<file path="config.mk">
export PLATFORM = ihp-sg13g2
export DESIGN_NAME = punc_datapath_gen2_flat
export DESIGN_NICKNAME = d
export VERILOG_FILES = /design/src/rtl/punc_datapath_gen2_if.sv /design/src/rtl/punc_datapath_gen2.sv /design/src/flat_wrapper.sv
export SDC_FILE = /design/constraint.sdc
export NUM_CORES = 1
export LEC_CHECK = 0
export BUFFER_PORTS_ARGS = -buffer_cell sg13g2_buf_2
export CORE_MARGIN = 20
export CORE_UTILIZATION = 65
export DETAILED_ROUTE_END_ITERATION = 6
export HOLD_SLACK_MARGIN = 0.12
export PLACE_DENSITY = 0.85
export SLEW_MARGIN = 10
export SYNTH_ARGS = -nofsm -noshare
export SYNTH_HDL_FRONTEND = slang
export SYNTH_SLANG_ARGS = --single-unit
</file>
<file path="constraint.sdc">
create_clock -name clk -period 5.9 [get_ports clk]
set_clock_uncertainty 0.15 [all_clocks]
set_input_delay 0.885 -clock clk [delete_from_list [all_inputs] [get_ports clk]]
set_output_delay 0.885 -clock clk [all_outputs]
set_load 0.01 [all_outputs]
</file>
<file path="src/rtl/punc_datapath_gen2_if.sv">
// Memory bus between the PUnC gen-2 datapath (master) and the system bus fabric (slave).
// Request/acknowledge handshake; address, write flag and write data stay stable while mem_req is high.
interface punc_datapath_gen2_if #(
  parameter int WIDTH  = 16,
  parameter int ADDR_W = 16
);
  logic              mem_req;
  logic              mem_we;
  logic [ADDR_W-1:0] mem_addr;
  logic [WIDTH-1:0]  mem_wdata;
  logic              mem_ack;
  logic [WIDTH-1:0]  mem_rdata;

  modport master (output mem_req, mem_we, mem_addr, mem_wdata, input mem_ack, mem_rdata);
  modport slave  (input mem_req, mem_we, mem_addr, mem_wdata, output mem_ack, mem_rdata);
endinterface

</file>
<file path="src/rtl/punc_datapath_gen2.sv">
// PUnC gen-2 datapath: register file, PC/IR/NZP, a request/ack memory sequencer with MDR,
// and a serial shift-add multiplier; the controller stalls on busy.
module punc_datapath_gen2 #(
  parameter int WIDTH  = 16,
  parameter int ADDR_W = 16,
  parameter int MUL_EN = 1
) (
  input  logic             clk,
  input  logic             rst,
  input  logic             pc_clr,
  input  logic             pc_inc,
  input  logic             pc_ld,
  input  logic [1:0]       pc_sel,
  input  logic             ir_ld,
  input  logic             mem_start,
  input  logic             mem_we_sel,
  input  logic [1:0]       mem_addr_sel,
  input  logic             rf_w_en,
  input  logic             rf_w_addr_sel,
  input  logic [2:0]       rf_w_data_sel,
  input  logic             rf_r0_addr_sel,
  input  logic             nzp_ld,
  input  logic [2:0]       alu_op,
  input  logic             alu_b_sel,
  input  logic             alu_start,
  output logic [WIDTH-1:0] ir_out,
  output logic             nzp_true,
  output logic             busy,
  output logic             mem_done,
  output logic             alu_done,
  punc_datapath_gen2_if.master bus,
  input  logic [2:0]       rf_debug_addr,
  output logic [WIDTH-1:0] rf_debug_data,
  output logic [WIDTH-1:0] pc_debug_data
);
  // state  | meaning
  // M_IDLE | no memory transaction; mem_start latches address, we flag and write data
  // M_REQ  | mem_req high, waiting for mem_ack
  // M_RESP | mem_done pulse; MDR holds read data
  // MIDLE  | multiplier idle; alu_start with MUL loads operands
  // MRUN   | one shift-add step per cycle for WIDTH cycles
  typedef enum logic [1:0] {M_IDLE, M_REQ, M_RESP} mem_state_t;
  typedef enum logic {MIDLE, MRUN} mul_state_t;

  localparam int         CNT_W  = $clog2(WIDTH + 1);
  localparam bit         MUL_ON = (MUL_EN != 0);
  localparam logic [2:0] OP_PASSA = 3'd0, OP_ADD = 3'd1, OP_AND = 3'd2, OP_NOT = 3'd3, OP_MUL = 3'd4;

  logic [WIDTH-1:0] pc, ir, mdr, mul_res;
  logic [WIDTH-1:0] rf [0:7];
  logic [2:0]       nzp;
  logic [WIDTH-1:0] sext9, sext11, sext6, sext5;
  logic [WIDTH-1:0] r0_data, r1_data, alu_b, alu_out, rf_wdata, pc_plus9, pc_next, addr_src;
  logic [2:0]       r0_addr, w_addr;

  assign sext9  = {{(WIDTH-9){ir[8]}},   ir[8:0]};
  assign sext11 = {{(WIDTH-11){ir[10]}}, ir[10:0]};
  assign sext6  = {{(WIDTH-6){ir[5]}},   ir[5:0]};
  assign sext5  = {{(WIDTH-5){ir[4]}},   ir[4:0]};

  assign r0_addr  = rf_r0_addr_sel ? ir[2:0] : ir[11:9];
  assign w_addr   = rf_w_addr_sel ? ir[11:9] : 3'd7;
  assign r0_data  = rf[r0_addr];
  assign r1_data  = rf[ir[8:6]];
  assign alu_b    = alu_b_sel ? sext5 : r0_data;
  assign pc_plus9 = pc + sext9;

  always_comb begin
    alu_out = '0;
    case (alu_op)
      OP_PASSA: alu_out = alu_b;
      OP_ADD:   alu_out = r1_data + alu_b;
      OP_AND:   alu_out = r1_data & alu_b;
      OP_NOT:   alu_out = ~r1_data;
      default:  alu_out = '0;
    endcase
  end

  always_comb begin
    rf_wdata = '0;
    case (rf_w_data_sel)
      3'd0:    rf_wdata = alu_out;
      3'd1:    rf_wdata = pc_plus9;
      3'd2:    rf_wdata = mdr;
      3'd3:    rf_wdata = pc;
      3'd4:    rf_wdata = mul_res;
      default: rf_wdata = '0;
    endcase
  end

  always_comb begin
    pc_next = pc_plus9;
    case (pc_sel)
      2'd0: pc_next = pc_plus9;
      2'd1: pc_next = pc + sext11;
      2'd2: pc_next = r1_data;
      2'd3: pc_next = alu_out;
    endcase
  end

  always_comb begin
    addr_src = pc;
    case (mem_addr_sel)
      2'd0: addr_src = pc;
      2'd1: addr_src = pc_plus9;
      2'd2: addr_src = r0_data;
      2'd3: addr_src = r1_data + sext6;
    endcase
  end

  always_ff @(posedge clk) begin
    if (rst) begin
      for (int i = 0; i < 8; i++) rf[i] <= '0;
    end else if (rf_w_en) begin
      rf[w_addr] <= rf_wdata;
    end
  end

  always_ff @(posedge clk) begin
    if (rst) begin
      pc  <= '0;
      ir  <= '0;
      nzp <= 3'b010;
    end else begin
      if (pc_clr)      pc <= '0;
      else if (pc_inc) pc <= pc + WIDTH'(1);
      else if (pc_ld)  pc <= pc_next;
      if (ir_ld) ir <= mdr;
      if (nzp_ld) nzp <= {rf_wdata[WIDTH-1], rf_wdata == '0, !rf_wdata[WIDTH-1] && rf_wdata != '0};
    end
  end

  assign nzp_true = (ir[11] & nzp[2]) | (ir[10] & nzp[1]) | (ir[9] & nzp[0]);

  mem_state_t        mem_state, mem_next;
  logic              mem_req_c, mem_done_c, we_q;
  logic [ADDR_W-1:0] addr_q;
  logic [WIDTH-1:0]  wdata_q;

  always_ff @(posedge clk) begin
    if (rst) mem_state <= M_IDLE;
    else     mem_state <= mem_next;
  end

  always_comb begin
    mem_next   = mem_state;
    mem_req_c  = 1'b0;
    mem_done_c = 1'b0;
    case (mem_state)
      M_IDLE: if (mem_start) mem_next = M_REQ;
      M_REQ: begin
        mem_req_c = 1'b1;
        if (bus.mem_ack) mem_next = M_RESP;
      end
      M_RESP: begin
        mem_done_c = 1'b1;
        mem_next   = M_IDLE;
      end
      default: mem_next = M_IDLE;
    endcase
  end

  always_ff @(posedge clk) begin
    if (rst) begin
      addr_q  <= '0;
      wdata_q <= '0;
      we_q    <= 1'b0;
      mdr     <= '0;
    end else begin
      if (mem_state == M_IDLE && mem_start) begin
        addr_q  <= ADDR_W'(addr_src);
        wdata_q <= r0_data;
        we_q    <= mem_we_sel;
      end
      if (mem_state == M_REQ && bus.mem_ack && !we_q) mdr <= bus.mem_rdata;
    end
  end

  assign bus.mem_req   = mem_req_c;
  assign bus.mem_we    = we_q & mem_req_c;
  assign bus.mem_addr  = addr_q;
  assign bus.mem_wdata = wdata_q;
  assign mem_done      = mem_done_c;

  mul_state_t       mul_state, mul_next;
  logic [WIDTH-1:0] mul_a, mul_b, mul_acc, acc_next;
  logic [CNT_W-1:0] mul_cnt;
  logic             mul_go, mul_last, alu_done_q;

  assign mul_go   = MUL_ON && alu_start && (alu_op == OP_MUL);
  assign mul_last = (mul_cnt == CNT_W'(1));
  assign acc_next = mul_acc + (mul_b[0] ? mul_a : '0);

  always_ff @(posedge clk) begin
    if (rst) mul_state <= MIDLE;
    else     mul_state <= mul_next;
  end

  always_comb begin
    mul_next = mul_state;
    case (mul_state)
      MIDLE:   if (mul_go) mul_next = MRUN;
      MRUN:    if (mul_last) mul_next = MIDLE;
      default: mul_next = MIDLE;
    endcase
  end

  // The result register and done pulse are written on the final step so alu_done lands at WIDTH+1.
  always_ff @(posedge clk) begin
    if (rst) begin
      mul_a      <= '0;
      mul_b      <= '0;
      mul_acc    <= '0;
      mul_cnt    <= '0;
      mul_res    <= '0;
      alu_done_q <= 1'b0;
    end else begin
      alu_done_q <= 1'b0;
      if (mul_state == MIDLE) begin
        if (mul_go) begin
          mul_a   <= r1_data;
          mul_b   <= alu_b;
          mul_acc <= '0;
          mul_cnt <= CNT_W'(WIDTH);
        end
      end else begin
        mul_acc <= acc_next;
        mul_a   <= mul_a << 1;
        mul_b   <= mul_b >> 1;
        mul_cnt <= mul_cnt - CNT_W'(1);
        if (mul_last) begin
          mul_res    <= acc_next;
          alu_done_q <= 1'b1;
        end
      end
    end
  end

  assign alu_done      = alu_done_q;
  assign busy          = (mem_state != M_IDLE) | (mul_state == MRUN);
  assign ir_out        = ir;
  assign rf_debug_data = rf[rf_debug_addr];
  assign pc_debug_data = pc;
endmodule

</file>
<file path="src/flat_wrapper.sv">
// flat-port wrapper written by rule: the top's interface ports become plain ports
module punc_datapath_gen2_flat 
#(
  parameter int WIDTH  = 16,
  parameter int ADDR_W = 16,
  parameter int MUL_EN = 1
)
  (clk, rst, pc_clr, pc_inc, pc_ld, pc_sel, ir_ld, mem_start, mem_we_sel, mem_addr_sel, rf_w_en, rf_w_addr_sel, rf_w_data_sel, rf_r0_addr_sel, nzp_ld, alu_op, alu_b_sel, alu_start, ir_out, nzp_true, busy, mem_done, alu_done, rf_debug_addr, rf_debug_data, pc_debug_data, bus_mem_req, bus_mem_we, bus_mem_addr, bus_mem_wdata, bus_mem_ack, bus_mem_rdata);
  punc_datapath_gen2_if #(.WIDTH(WIDTH), .ADDR_W(ADDR_W)) bus_i ();
  input  logic clk;
  input  logic rst;
  input  logic pc_clr;
  input  logic pc_inc;
  input  logic pc_ld;
  input  logic [1:0] pc_sel;
  input  logic ir_ld;
  input  logic mem_start;
  input  logic mem_we_sel;
  input  logic [1:0] mem_addr_sel;
  input  logic rf_w_en;
  input  logic rf_w_addr_sel;
  input  logic [2:0] rf_w_data_sel;
  input  logic rf_r0_addr_sel;
  input  logic nzp_ld;
  input  logic [2:0] alu_op;
  input  logic alu_b_sel;
  input  logic alu_start;
  output logic [WIDTH-1:0] ir_out;
  output logic nzp_true;
  output logic busy;
  output logic mem_done;
  output logic alu_done;
  input  logic [2:0] rf_debug_addr;
  output logic [WIDTH-1:0] rf_debug_data;
  output logic [WIDTH-1:0] pc_debug_data;
  output wire logic [$bits(bus_i.mem_req)-1:0] bus_mem_req;
  output wire logic [$bits(bus_i.mem_we)-1:0] bus_mem_we;
  output wire logic [$bits(bus_i.mem_addr)-1:0] bus_mem_addr;
  output wire logic [$bits(bus_i.mem_wdata)-1:0] bus_mem_wdata;
  input wire logic [$bits(bus_i.mem_ack)-1:0] bus_mem_ack;
  input wire logic [$bits(bus_i.mem_rdata)-1:0] bus_mem_rdata;
  assign bus_mem_req = bus_i.mem_req;
  assign bus_mem_we = bus_i.mem_we;
  assign bus_mem_addr = bus_i.mem_addr;
  assign bus_mem_wdata = bus_i.mem_wdata;
  assign bus_i.mem_ack = bus_mem_ack;
  assign bus_i.mem_rdata = bus_mem_rdata;
  punc_datapath_gen2 #(.WIDTH(WIDTH), .ADDR_W(ADDR_W), .MUL_EN(MUL_EN)) u_core (.clk(clk), .rst(rst), .pc_clr(pc_clr), .pc_inc(pc_inc), .pc_ld(pc_ld), .pc_sel(pc_sel), .ir_ld(ir_ld), .mem_start(mem_start), .mem_we_sel(mem_we_sel), .mem_addr_sel(mem_addr_sel), .rf_w_en(rf_w_en), .rf_w_addr_sel(rf_w_addr_sel), .rf_w_data_sel(rf_w_data_sel), .rf_r0_addr_sel(rf_r0_addr_sel), .nzp_ld(nzp_ld), .alu_op(alu_op), .alu_b_sel(alu_b_sel), .alu_start(alu_start), .ir_out(ir_out), .nzp_true(nzp_true), .busy(busy), .mem_done(mem_done), .alu_done(alu_done), .bus(bus_i), .rf_debug_addr(rf_debug_addr), .rf_debug_data(rf_debug_data), .pc_debug_data(pc_debug_data));
endmodule
</file>
==> metrics, run 1 <==
antenna violations before repair=0; worst-margin pin slew=0.9359 ns; Cells after Synth=2,946; sw power=0.8765 mW; pins over their slew limit=0; Non-Filler Instances=3,294; first-pass GRT wire length=159,600 um; Max IR drop VDD=3.631 mV; mean area per synthesized cell=14.05 um2; MaxCap Viol Count=0; Switching Fraction=18.24%; Worst-path clk slew=0.03 ns; Row Count=66; Util after Layout=71.66%; Placed Instances=3,245; Hold Path Class=reg -> reg; full die area=85,480 um2; number of CTS-inserted buffers=45; max-fanout violation count=0; Post-Place Setup Slack=1.072 ns; register area share after synthesis=34.08%; CTS resizes=0; Final Critical Period=4.600 ns; initial drt markers=2,573; vias in the first global route=21,600; WL per Instance=32.65 um; drt pass-1 iters=5; Vias=23,550; Max FO, Critical Path=8; post-synthesis simple-gate area fraction=24.97%; Area contributors post-synth=dfrbpq_1, mux4_1, o21ai_1; mux cell area share after synthesis=11.15%; Residual DRC=0; worst reg2reg path endpoint=u_core.rf[5][15]$_SDFFCE_PN0P_; final wirelength=107,600 um; Sequential Power Share=56.4%; Power Total=4.804 mW; post-synthesis cell area=41,400 um2; die height=292.4 um; final worst setup slack=1.300 ns; number of routed nets with antenna violations=0; relative slew slack=62.67%; Yosys reg bits=288; Setup Fix Bufs, Post-CTS=0; Finished Cell Area=45,050 um2; area fraction of the dominant cell type after synthesis=34.08%; Ports=130; port bufs=129; CTS tree=done; H-tree levels=3; Peak Freq=0.2174 GHz; Critical Path End Type=flip-flop; Final Net Count=3,336; setup TNS=0 ns; Gate power share=8.2%; Area Overhead vs Synth=8.823%; critical path launch point type=input pin; Worst Path Arrival=4.64 ns; grt ovf=0; FF-to-FF setup slack=1.64 ns; Compound-Gate Fraction of Synth Area=16.40%; Reg-to-Reg Start=u_core.ir_out[10]$_SDFFE_PP0P_; Top Layer Used=Metal5; fill count=2,911; Crit path required time=5.94 ns; YS warnings=1; post-synth top area cell=dfrbpq_1; Initial Utilization=65.85%; final hold slack=0.1478 ns; xor/xnor share of the synthesized area=3.577%; layout cell share with drive strength beyond 1=6.193%; critical path class=in -> reg; LEAKAGE=1358 nW; Hold Crit Start=u_core.mul_b[8]$_SDFFE_PP0P_; DPL Wire Length=84,110 um; largest net degree at the start of global routing=9; clock buffer depth=3; Power Dens Cells=106.6 nW/um2; Metal4 wirelength from detailed routing=13,690 um; Min-Delay Endpoint=u_core.mul_b[7]$_SDFFE_PP0P_; CTS root buf=buf_8; CTS Sinks=288; run status=complete, no violations; Distinct cells, synth=39; clock share of power=35.4%; die width=292.4 um; prevailing post-synth register cell=dfrbpq_1; n_diodes=0; final period utilization=77.97%; Core Region=62,870 um2; Metal2 WL=47,490 um; Final Setup Violations=0; hold buffer count at CTS=0; GPL Wtd Cong=0.6094; via density per instance=7.148; R2R depth=20; endpoints failing hold=0; Tap Cells=0; WHS Path Cells=2; Internal=3.927 mW; largest family of logic cells by synthesized area=simple AND/OR/NAND/NOR gates; gr usage total=15.99%; clock latency on the worst-skew pair=0.34 ns; placed instance area=43,020 um2; Metal3 WL=44,910 um; unrepaired setup endpoints after global routing=false
[how the worst max path moves through the flow]
stage	slack, ns	startpoint	to
after global placement	1.26	rf_r0_addr_sel	u_core.rf[6][15]$_SDFFCE_PN0P_
after floorplan	2.05	rf_r0_addr_sel	u_core.nzp[1]$_SDFFE_PP1P_
after CTS	1.43	rf_r0_addr_sel	u_core.rf[6][15]$_SDFFCE_PN0P_
final	1.30	rf_r0_addr_sel	u_core.rf[5][15]$_SDFFCE_PN0P_
after detailed placement	1.07	rf_r0_addr_sel	u_core.rf[6][15]$_SDFFCE_PN0P_
after global routing	1.16	rf_r0_addr_sel	u_core.rf[6][15]$_SDFFCE_PN0P_
[cell usage in the layout (no fill, tap or decap), types with 32 or more instances in the layout]
master	n
a21oi_1	234
nor3_1	128
or2_1	56
a22oi_1	72
dfrbpq_1	288
nand2_1	329
o21ai_1	312
buf_16	40
a21o_1	34
nand3_1	126
and2_1	39
xnor2_1	81
nor2b_1	32
mux2_1	60
buf_1	283
nor2_1	356
tiehi	288
buf_2	129
nand2b_1	65
inv_1	68
mux4_1	92
a221oi_1	43
[flip-flops by register name, summed over array words and instances (netlist names), named ones only]
| name | count |
|---|---|
| u_core.mul_res | 16 |
| u_core.rf | 128 |
| u_core.mul_a | 16 |
| u_core.nzp | 3 |
| u_core.alu_done | 1 |
| u_core.ir_out | 16 |
| u_core.mul_cnt | 5 |
| u_core.pc_debug_data | 16 |
| u_core.we_q | 1 |
| u_core.mul_acc | 16 |
| u_core.bus.mem_addr | 16 |
| u_core.mul_b | 16 |
| u_core.bus.mem_wdata | 16 |
| u_core.mul_state | 1 |
| u_core.mem_state | 2 |
| u_core.mdr | 16 |
[synthesized netlist by cell type (65+ instances only)]
cell,count
nor2_1,356
nand2_1,329
o21ai_1,312
buf_1,308
dfrbpq_1,288
a21oi_1,234
nor3_1,128
nand3_1,126
mux4_1,92
xnor2_1,81
a22oi_1,72
inv_1,68
nand2b_1,65
[worst max-delay path, cell delays in order]
cell and delay (ns):
buf_2 0.11, mux2_2 0.20, buf_1 0.21, buf_1 0.21, buf_1 0.38, mux4_1 0.28
mux2_1 0.20, nor2_1 0.09, nor2_2 0.15, nor2_1 0.10, nor3_1 0.13, inv_1 0.09
or4_1 0.19, a221oi_1 0.23, buf_1 0.23, a21oi_1 0.15, nand4_1 0.09, nand4_1 0.16
a21o_1 0.19, buf_1 0.21, o21ai_1 0.14
[metal layers]
layer	global-route usage, %	vias up
Metal3	23.89	1833
Metal5	0.4189	-
Metal4	3.127	128
Metal2	38.36	10750
Metal1	-	10830
[layout make-up]
class                      instances  area, um2  area share (%)
timing repair buffer             412       3224           7.157
multi-input combinational       2188      23220           51.55
clock buffer                      49       2027           4.499
tie                              288       2090           4.640
sequential                       288      14110           31.32
inverter                          69      377.4          0.8377
[kinds of logic (layout without fill, tap and decap cells)]
family,Yosys count,in the layout
multiplexers,153,153
AO/OA/AOI/OAI,695,695
buffers and inverters,469,530
flip-flops,288,288
AND/OR/NAND/NOR,1238,1238
other,1,288
XOR/XNOR,102,102
[power by group through the flow]
stage / sequential (mW) / combinational, mW / clock (mW)
finish: 2.71 / 0.395 / 1.70
global route: 2.71 / 0.421 / 1.76
CTS: 2.71 / 0.378 / 1.70
detailed placement: 2.73 / 0.374 / 0
global placement: 2.73 / 0.365 / 0
floorplan: 2.72 / 0.284 / 0
Note: power is estimated with default switching activity, not from simulation.
==> inputs of run 2 (changes only) <==
- CORE_UTILIZATION: 65 -> 57
- PLACE_DENSITY: 0.85 -> 0.79
- clock period: 5.9 -> 3.9 ns (I/O delays scaled with it)
==> run 2 against run 1 <==
Combinational power increased by 51%. Global-route usage shrank 2.0 points. First-iteration DRC count shrank 13%. Flip-flop and latch count is the same. Highest routed layer unchanged. Register-to-register slack worse by 1.4 ns. Sequential power increased by 51%.
==> metrics, run 2 (synthesis gave the netlist of run 1 again) <==
run status=complete, no violations; Initial Utilization=58.10% (-7.7 points); unrepaired setup endpoints after global routing=false; LEAKAGE=1836 nW (+35%); Metal3 WL=47,080 um (+4.8%); CP top delay family=compound AO/OA/AOI/OAI gates; Gate power share=8.2% (about the same); Switching Fraction=18.05% (-0.20 points); Tap Cells=0 (unchanged); Sequential Power Share=56.5% (about the same); gr usage total=14.04% (-2.0 points); relative slew slack=70.47% (+7.8 points); Vias=23,230 (-1.3%); number of routed nets with antenna violations=0 (unchanged); Max IR drop VDD=5.499 mV (+51%); DPL Wire Length=85,320 um (+1.4%); Hold Path Class=reg -> reg; Residual DRC=0 (unchanged); CTS root buf=buf_8; vias in the first global route=21,770 (+0.81%); MaxCap Viol Count=0 (unchanged); pins over their slew limit=0 (unchanged); hold buffer count at CTS=0 (unchanged); most frequent cells in the layout=nor2_1, nand2_1, o21ai_1; die height=309.5 um (+5.9%); CTS tree=done; Crit path required time=3.92 ns (-2.02 ns); CP max stage delay=0.26 ns (-0.12 ns); Area Overhead vs Synth=9.940%; crit-path most repeated cell=a221oi_1; Most flops, register=u_core.rf; Core Region=71,250 um2 (+13%); WL per Instance=31.71 um (-2.9%); Final Setup Violations=0 (unchanged); number of CTS-inserted buffers=45 (unchanged); buffer and inverter count on the worst path=4 (-3); port bufs=129 (unchanged); Final Critical Period=3.773 ns; Power Total=7.255 mW (+51%); final wirelength=106,100 um (-1.4%); final worst setup slack=0.1267 ns (-1.173 ns); clock share of power=35.3% (about the same); Power Dens Cells=159.4 nW/um2 (+49%); drt pass-1 iters=6 (+1); Ports=130 (unchanged); clock latency on the worst-skew pair=0.33 ns (about the same); number of flip-flops in the largest register=128 (unchanged); Metal4 wirelength from detailed routing=12,290 um (-10%); H-tree levels=3 (unchanged); max-fanout violation count=0 (unchanged); first-pass GRT wire length=157,600 um (-1.3%); crit-path cells=buf_2, mux2_2, buf_1, nor2b_1, a21oi_1, a22oi_1, a221oi_1, nand3_1, nor3_2, a221oi_1, or3_1, a221oi_1, buf_4, buf_1, nor2_1, nor2_1, mux2_1, o21ai_1, a22oi_1, a221oi_1; final hold slack=0.1406 ns (-0.007171 ns); Worst-path clk slew=0.03 ns (about the same); largest net degree at the start of global routing=9 (unchanged); Critical Path End Type=flip-flop; n_diodes=0 (unchanged); Row Count=70 (+6.1%); initial drt markers=2,244 (-13%); slowest CP cell=mux2_2; layout cell share with drive strength beyond 1=6.876% (+0.68 points); grt ovf=0 (unchanged); CTS Sinks=288 (unchanged); Peak Freq=0.2650 GHz; endpoints failing hold=0 (unchanged); Final Net Count=3,387 (+1.5%); antenna violations before repair=0 (unchanged); Worst Path Arrival=3.79 ns (-0.85 ns); worst-margin pin slew=0.7403 ns (-0.1956 ns); most common cell after layout, fill and taps aside=nor2_1; Util after Layout=63.88% (-7.8 points); GPL Wtd Cong=0.6040 (-0.89%); clock buffer depth=3 (unchanged); via density per instance=6.946 (-2.8%); Internal=5.944 mW (+51%); critical path class=in -> reg; sw power=1.309 mW (+49%); Post-Place Setup Slack=-0.08361 ns (-1.155 ns); Max FO, Critical Path=8 (unchanged); die width=309.5 um (+5.9%); Metal2 WL=46,240 um (-2.7%); final period utilization=96.75%; critical path launch point type=input pin; full die area=95,790 um2 (+12%)
-- run 2: cell types whose count changed in the layout (fill, tap and decap cells not counted), sizes merged --
| cell | change |
|---|---|
| buf | +51 |
-- run 2: cell type report --
cell class,count,area (um2)
multi-input combinational,2188,23220
tie,288,2090
fill,3664,25740
inverter,69,377.4
timing repair buffer,463,3681
sequential,288,14110
clock buffer,49,2027
-- run 2: final timing paths --
path         cells past startpoint                     startpoint  slack [ns]                               endpoint
min reg2reg                      2   u_core.mul_b[6]$_SDFFE_PP0P_        0.14           u_core.mul_b[5]$_SDFFE_PP0P_
max                             20                 rf_r0_addr_sel        0.13  u_core.pc_debug_data[15]$_SDFFE_PP0P_
max reg2reg                     20  u_core.ir_out[1]$_SDFFE_PP0P_        0.22  u_core.pc_debug_data[15]$_SDFFE_PP0P_
min                              2   u_core.mul_b[6]$_SDFFE_PP0P_        0.14           u_core.mul_b[5]$_SDFFE_PP0P_
-- run 2: timing repair --
action,in CTS,in global routing
setup endpoints to repair,0,29
setup buffers,0,2
gates resized for setup,0,5
-- run 2: power groups by stage --
stage          registers, mW  logic [mW]  clock network [mW]
2_1_floorplan           4.11       0.429                   0
3_3_place_gp            4.13       0.562                   0
3_5_place_dp            4.13       0.573                   0
4_1_cts                 4.09       0.577                2.56
5_1_grt                 4.10       0.643                2.66
6_report                4.10       0.598                2.56
-- run 2: layer usage --
| layer | part of all wire, % | up-vias | track usage, % |
|---|---|---|---|
| Metal2 | 44 | 10640 | 32.77 |
| Metal1 | - | 10930 | - |
| Metal4 | 12 | 61 | 2.165 |
| Metal3 | 44 | 1612 | 22.42 |
| Metal5 | 0.42 | - | 0 |
-- run 2: worst register-to-register path: stages (launching register included) --
cell,delay (ns)
dfrbpq_2,0.26
buf_2,0.17
buf_1,0.20
nand2b_1,0.10
a22oi_1,0.13
a21oi_1,0.11
a22oi_1,0.22
or3_1,0.16
nand3_1,0.14
nor3_2,0.17
a221oi_1,0.16
or3_1,0.25
a221oi_1,0.19
buf_4,0.17
buf_1,0.11
nor2_1,0.07
nor2_1,0.15
mux2_1,0.20
o21ai_1,0.12
a22oi_1,0.10
a221oi_1,0.20
-- run 2: through the flow --
step           std cells  area [um2]  TNS, ns
3_5_place_dp        3294       43460  -0.6417
5_1_grt             3345       45510        0
6_report            3345       45510        0
4_1_cts             3343       45490        0
3_3_place_gp        3294       43460        0
2_1_floorplan       3233       43480        0
==> inputs of run 3 (changes only) <==
- RECOVER_POWER: not set -> 50
==> run 3 against run 2 <==
Global-route usage is the same. Wire length is essentially flat. Total power barely moved. Final cell count unchanged. Hold slack about the same. Sequential share of layout area grew 0.10 points. Die area stayed put. Critical endpoint unchanged. Highest routed layer unchanged.
==> metrics, run 3 (synthesis gave the netlist of run 1 again) <==
final hold slack=0.1405 ns (-0.00009600 ns); Util after Layout=63.66% (-0.21 points); CTS tree=done; endpoints failing hold=0 (unchanged); Most flops, register=u_core.rf; critical path launch point type=input pin; buffer and inverter count on the worst path=4 (unchanged); number of CTS-inserted buffers=45 (unchanged); relative slew slack=69.89% (-0.58 points); DPL Wire Length=85,320 um (unchanged); full die area=95,790 um2 (unchanged); crit-path most repeated cell=a221oi_1; Worst-path clk slew=0.03 ns (about the same); Peak Freq=0.2646 GHz (-0.16%); Max FO, Critical Path=8 (unchanged); clock buffer depth=3 (unchanged); Critical path origin=rf_r0_addr_sel; hold buffer count at CTS=0 (unchanged); vias in the first global route=21,770 (unchanged); Worst Path Arrival=3.80 ns (about the same); Core Region=71,250 um2 (unchanged); Max IR drop VDD=5.502 mV (about the same); Final Critical Period=3.779 ns (+0.005970 ns); CP max stage delay=0.26 ns (about the same); clock latency on the worst-skew pair=0.33 ns (about the same); clock share of power=35.3% (about the same); Initial Utilization=58.10% (unchanged); Final Setup Violations=0 (unchanged); H-tree levels=3 (unchanged); sw power=1.309 mW (about the same); most frequent cells in the layout=buf_1, nor2_1, nand2_1; drt pass-1 iters=6 (unchanged); unrepaired setup endpoints after global routing=false; port bufs=129 (unchanged); number of routed nets with antenna violations=0 (unchanged); Reg-to-Reg Start=u_core.ir_out[2]$_SDFFE_PP0P_; MaxCap Viol Count=0 (unchanged); Crit path required time=3.92 ns (about the same); gr usage total=14.04% (unchanged); CTS root buf=buf_8; critical path class=in -> reg; max-fanout violation count=0 (unchanged); layout cell share with drive strength beyond 1=4.395% (-2.5 points); crit-path cells=buf_2, mux2_2, buf_1, nor2b_1, a21oi_1, a22oi_1, a221oi_1, nand3_1, nor3_2, a221oi_1, or3_1, a221oi_1, buf_4, buf_1, nor2_1, nor2_1, mux2_1, o21ai_1, a22oi_1, a221oi_1; via density per instance=6.972 (+0.38%); WL per Instance=31.67 um (about the same); largest net degree at the start of global routing=9 (unchanged); Critical Path End Type=flip-flop; Vias=23,320 (+0.38%); Power Dens Cells=159.8 nW/um2 (+0.26%); Ports=130 (unchanged); Tap Cells=0 (unchanged); GPL Wtd Cong=0.6040 (unchanged); CP top delay family=compound AO/OA/AOI/OAI gates; die width=309.5 um (unchanged); run status=complete, no violations; pins over their slew limit=0 (unchanged); initial drt markers=2,357 (+5.0%); Area Overhead vs Synth=9.577%; Hold Path Class=reg -> reg; worst-margin pin slew=0.7550 ns (+0.01464 ns); final wirelength=106,000 um (about the same); grt ovf=0 (unchanged); Sequential Power Share=56.5% (about the same); most common cell after layout, fill and taps aside=buf_1; Internal=5.938 mW (about the same); Gate power share=8.2% (about the same); n_diodes=0 (unchanged); Final Net Count=3,387 (unchanged); number of flip-flops in the largest register=128 (unchanged); first-pass GRT wire length=157,600 um (unchanged); final period utilization=96.90% (+0.15 points); CTS Sinks=288 (unchanged); Switching Fraction=18.06% (about the same); slowest CP cell=mux2_2; die height=309.5 um (unchanged); Residual DRC=0 (unchanged); LEAKAGE=1830 nW (-0.32%); Row Count=70 (unchanged); Hold Crit Start=u_core.mul_b[6]$_SDFFE_PP0P_; antenna violations before repair=0 (unchanged)
[run 3: cell count changes in the layout (fill, tap and decap cells not counted)]
cell   delta
buf_2    -82
inv_1     +1
buf_1    +82
inv_2     -1
[run 3: final cells by class]
type,count,area [um2]
Clock buffer,49,2027
Multi-Input combinational cell,2188,23220
Inverter,69,375.6
Timing Repair Buffer,463,3533
Fill cell,3720,25890
Sequential cell,288,14110
Tie cell,288,2090
[run 3: path summary, 6_finish.rpt]
check                                          endpoint  slack, ns  cells past startpoint
setup / recovery  u_core.pc_debug_data[15]$_SDFFE_PP0P_       0.12                     20
hold / removal             u_core.mul_b[5]$_SDFFE_PP0P_       0.14                      2
setup reg to reg  u_core.pc_debug_data[15]$_SDFFE_PP0P_       0.23                     19
hold reg to reg            u_core.mul_b[5]$_SDFFE_PP0P_       0.14                      2
[run 3: layer usage]
layer	routed length (um)	vias up	global-route usage [%]
Metal4	12250	69	2.165
Metal5	532	-	0
Metal1	-	10920	-
Metal2	46230	10710	32.77
Metal3	46940	1630	22.42
[run 3: tightest hold or removal path: stages (launching register included)]
cell and delay (ns):
dfrbpq_1 0.17, a21oi_1 0.06, nor2_1 0.03
[run 3: timing repair]
| action | 4_1_cts | 5_1_grt |
|---|---|---|
| setup buffers | 0 | 2 |
| gates resized for setup | 0 | 5 |
| setup endpoints to repair | 0 | 29 |
[run 3: power groups by stage]
stage	sequential (mW)	clock, mW	combinational (mW)
after floorplan	4.11	0	0.429
after global placement	4.13	0	0.562
after detailed placement	4.13	0	0.573
after CTS	4.09	2.56	0.577
after global routing	4.10	2.66	0.637
final	4.10	2.56	0.593
[run 3: per-stage QoR]
stage                     TNS, ns  setup WS (ns)  cells  power, mW  instance area (um2)
after detailed placement  -0.6417       -0.08361   3294      4.701                43460
after global routing            0        0.01451   3345      7.394                45360
after floorplan                 0         0.3535   3233      4.544                43480
after global placement          0        0.04774   3294      4.687                43460
final                           0         0.1208   3345      7.250                45360
after CTS                       0         0.1546   3343      7.229                45490
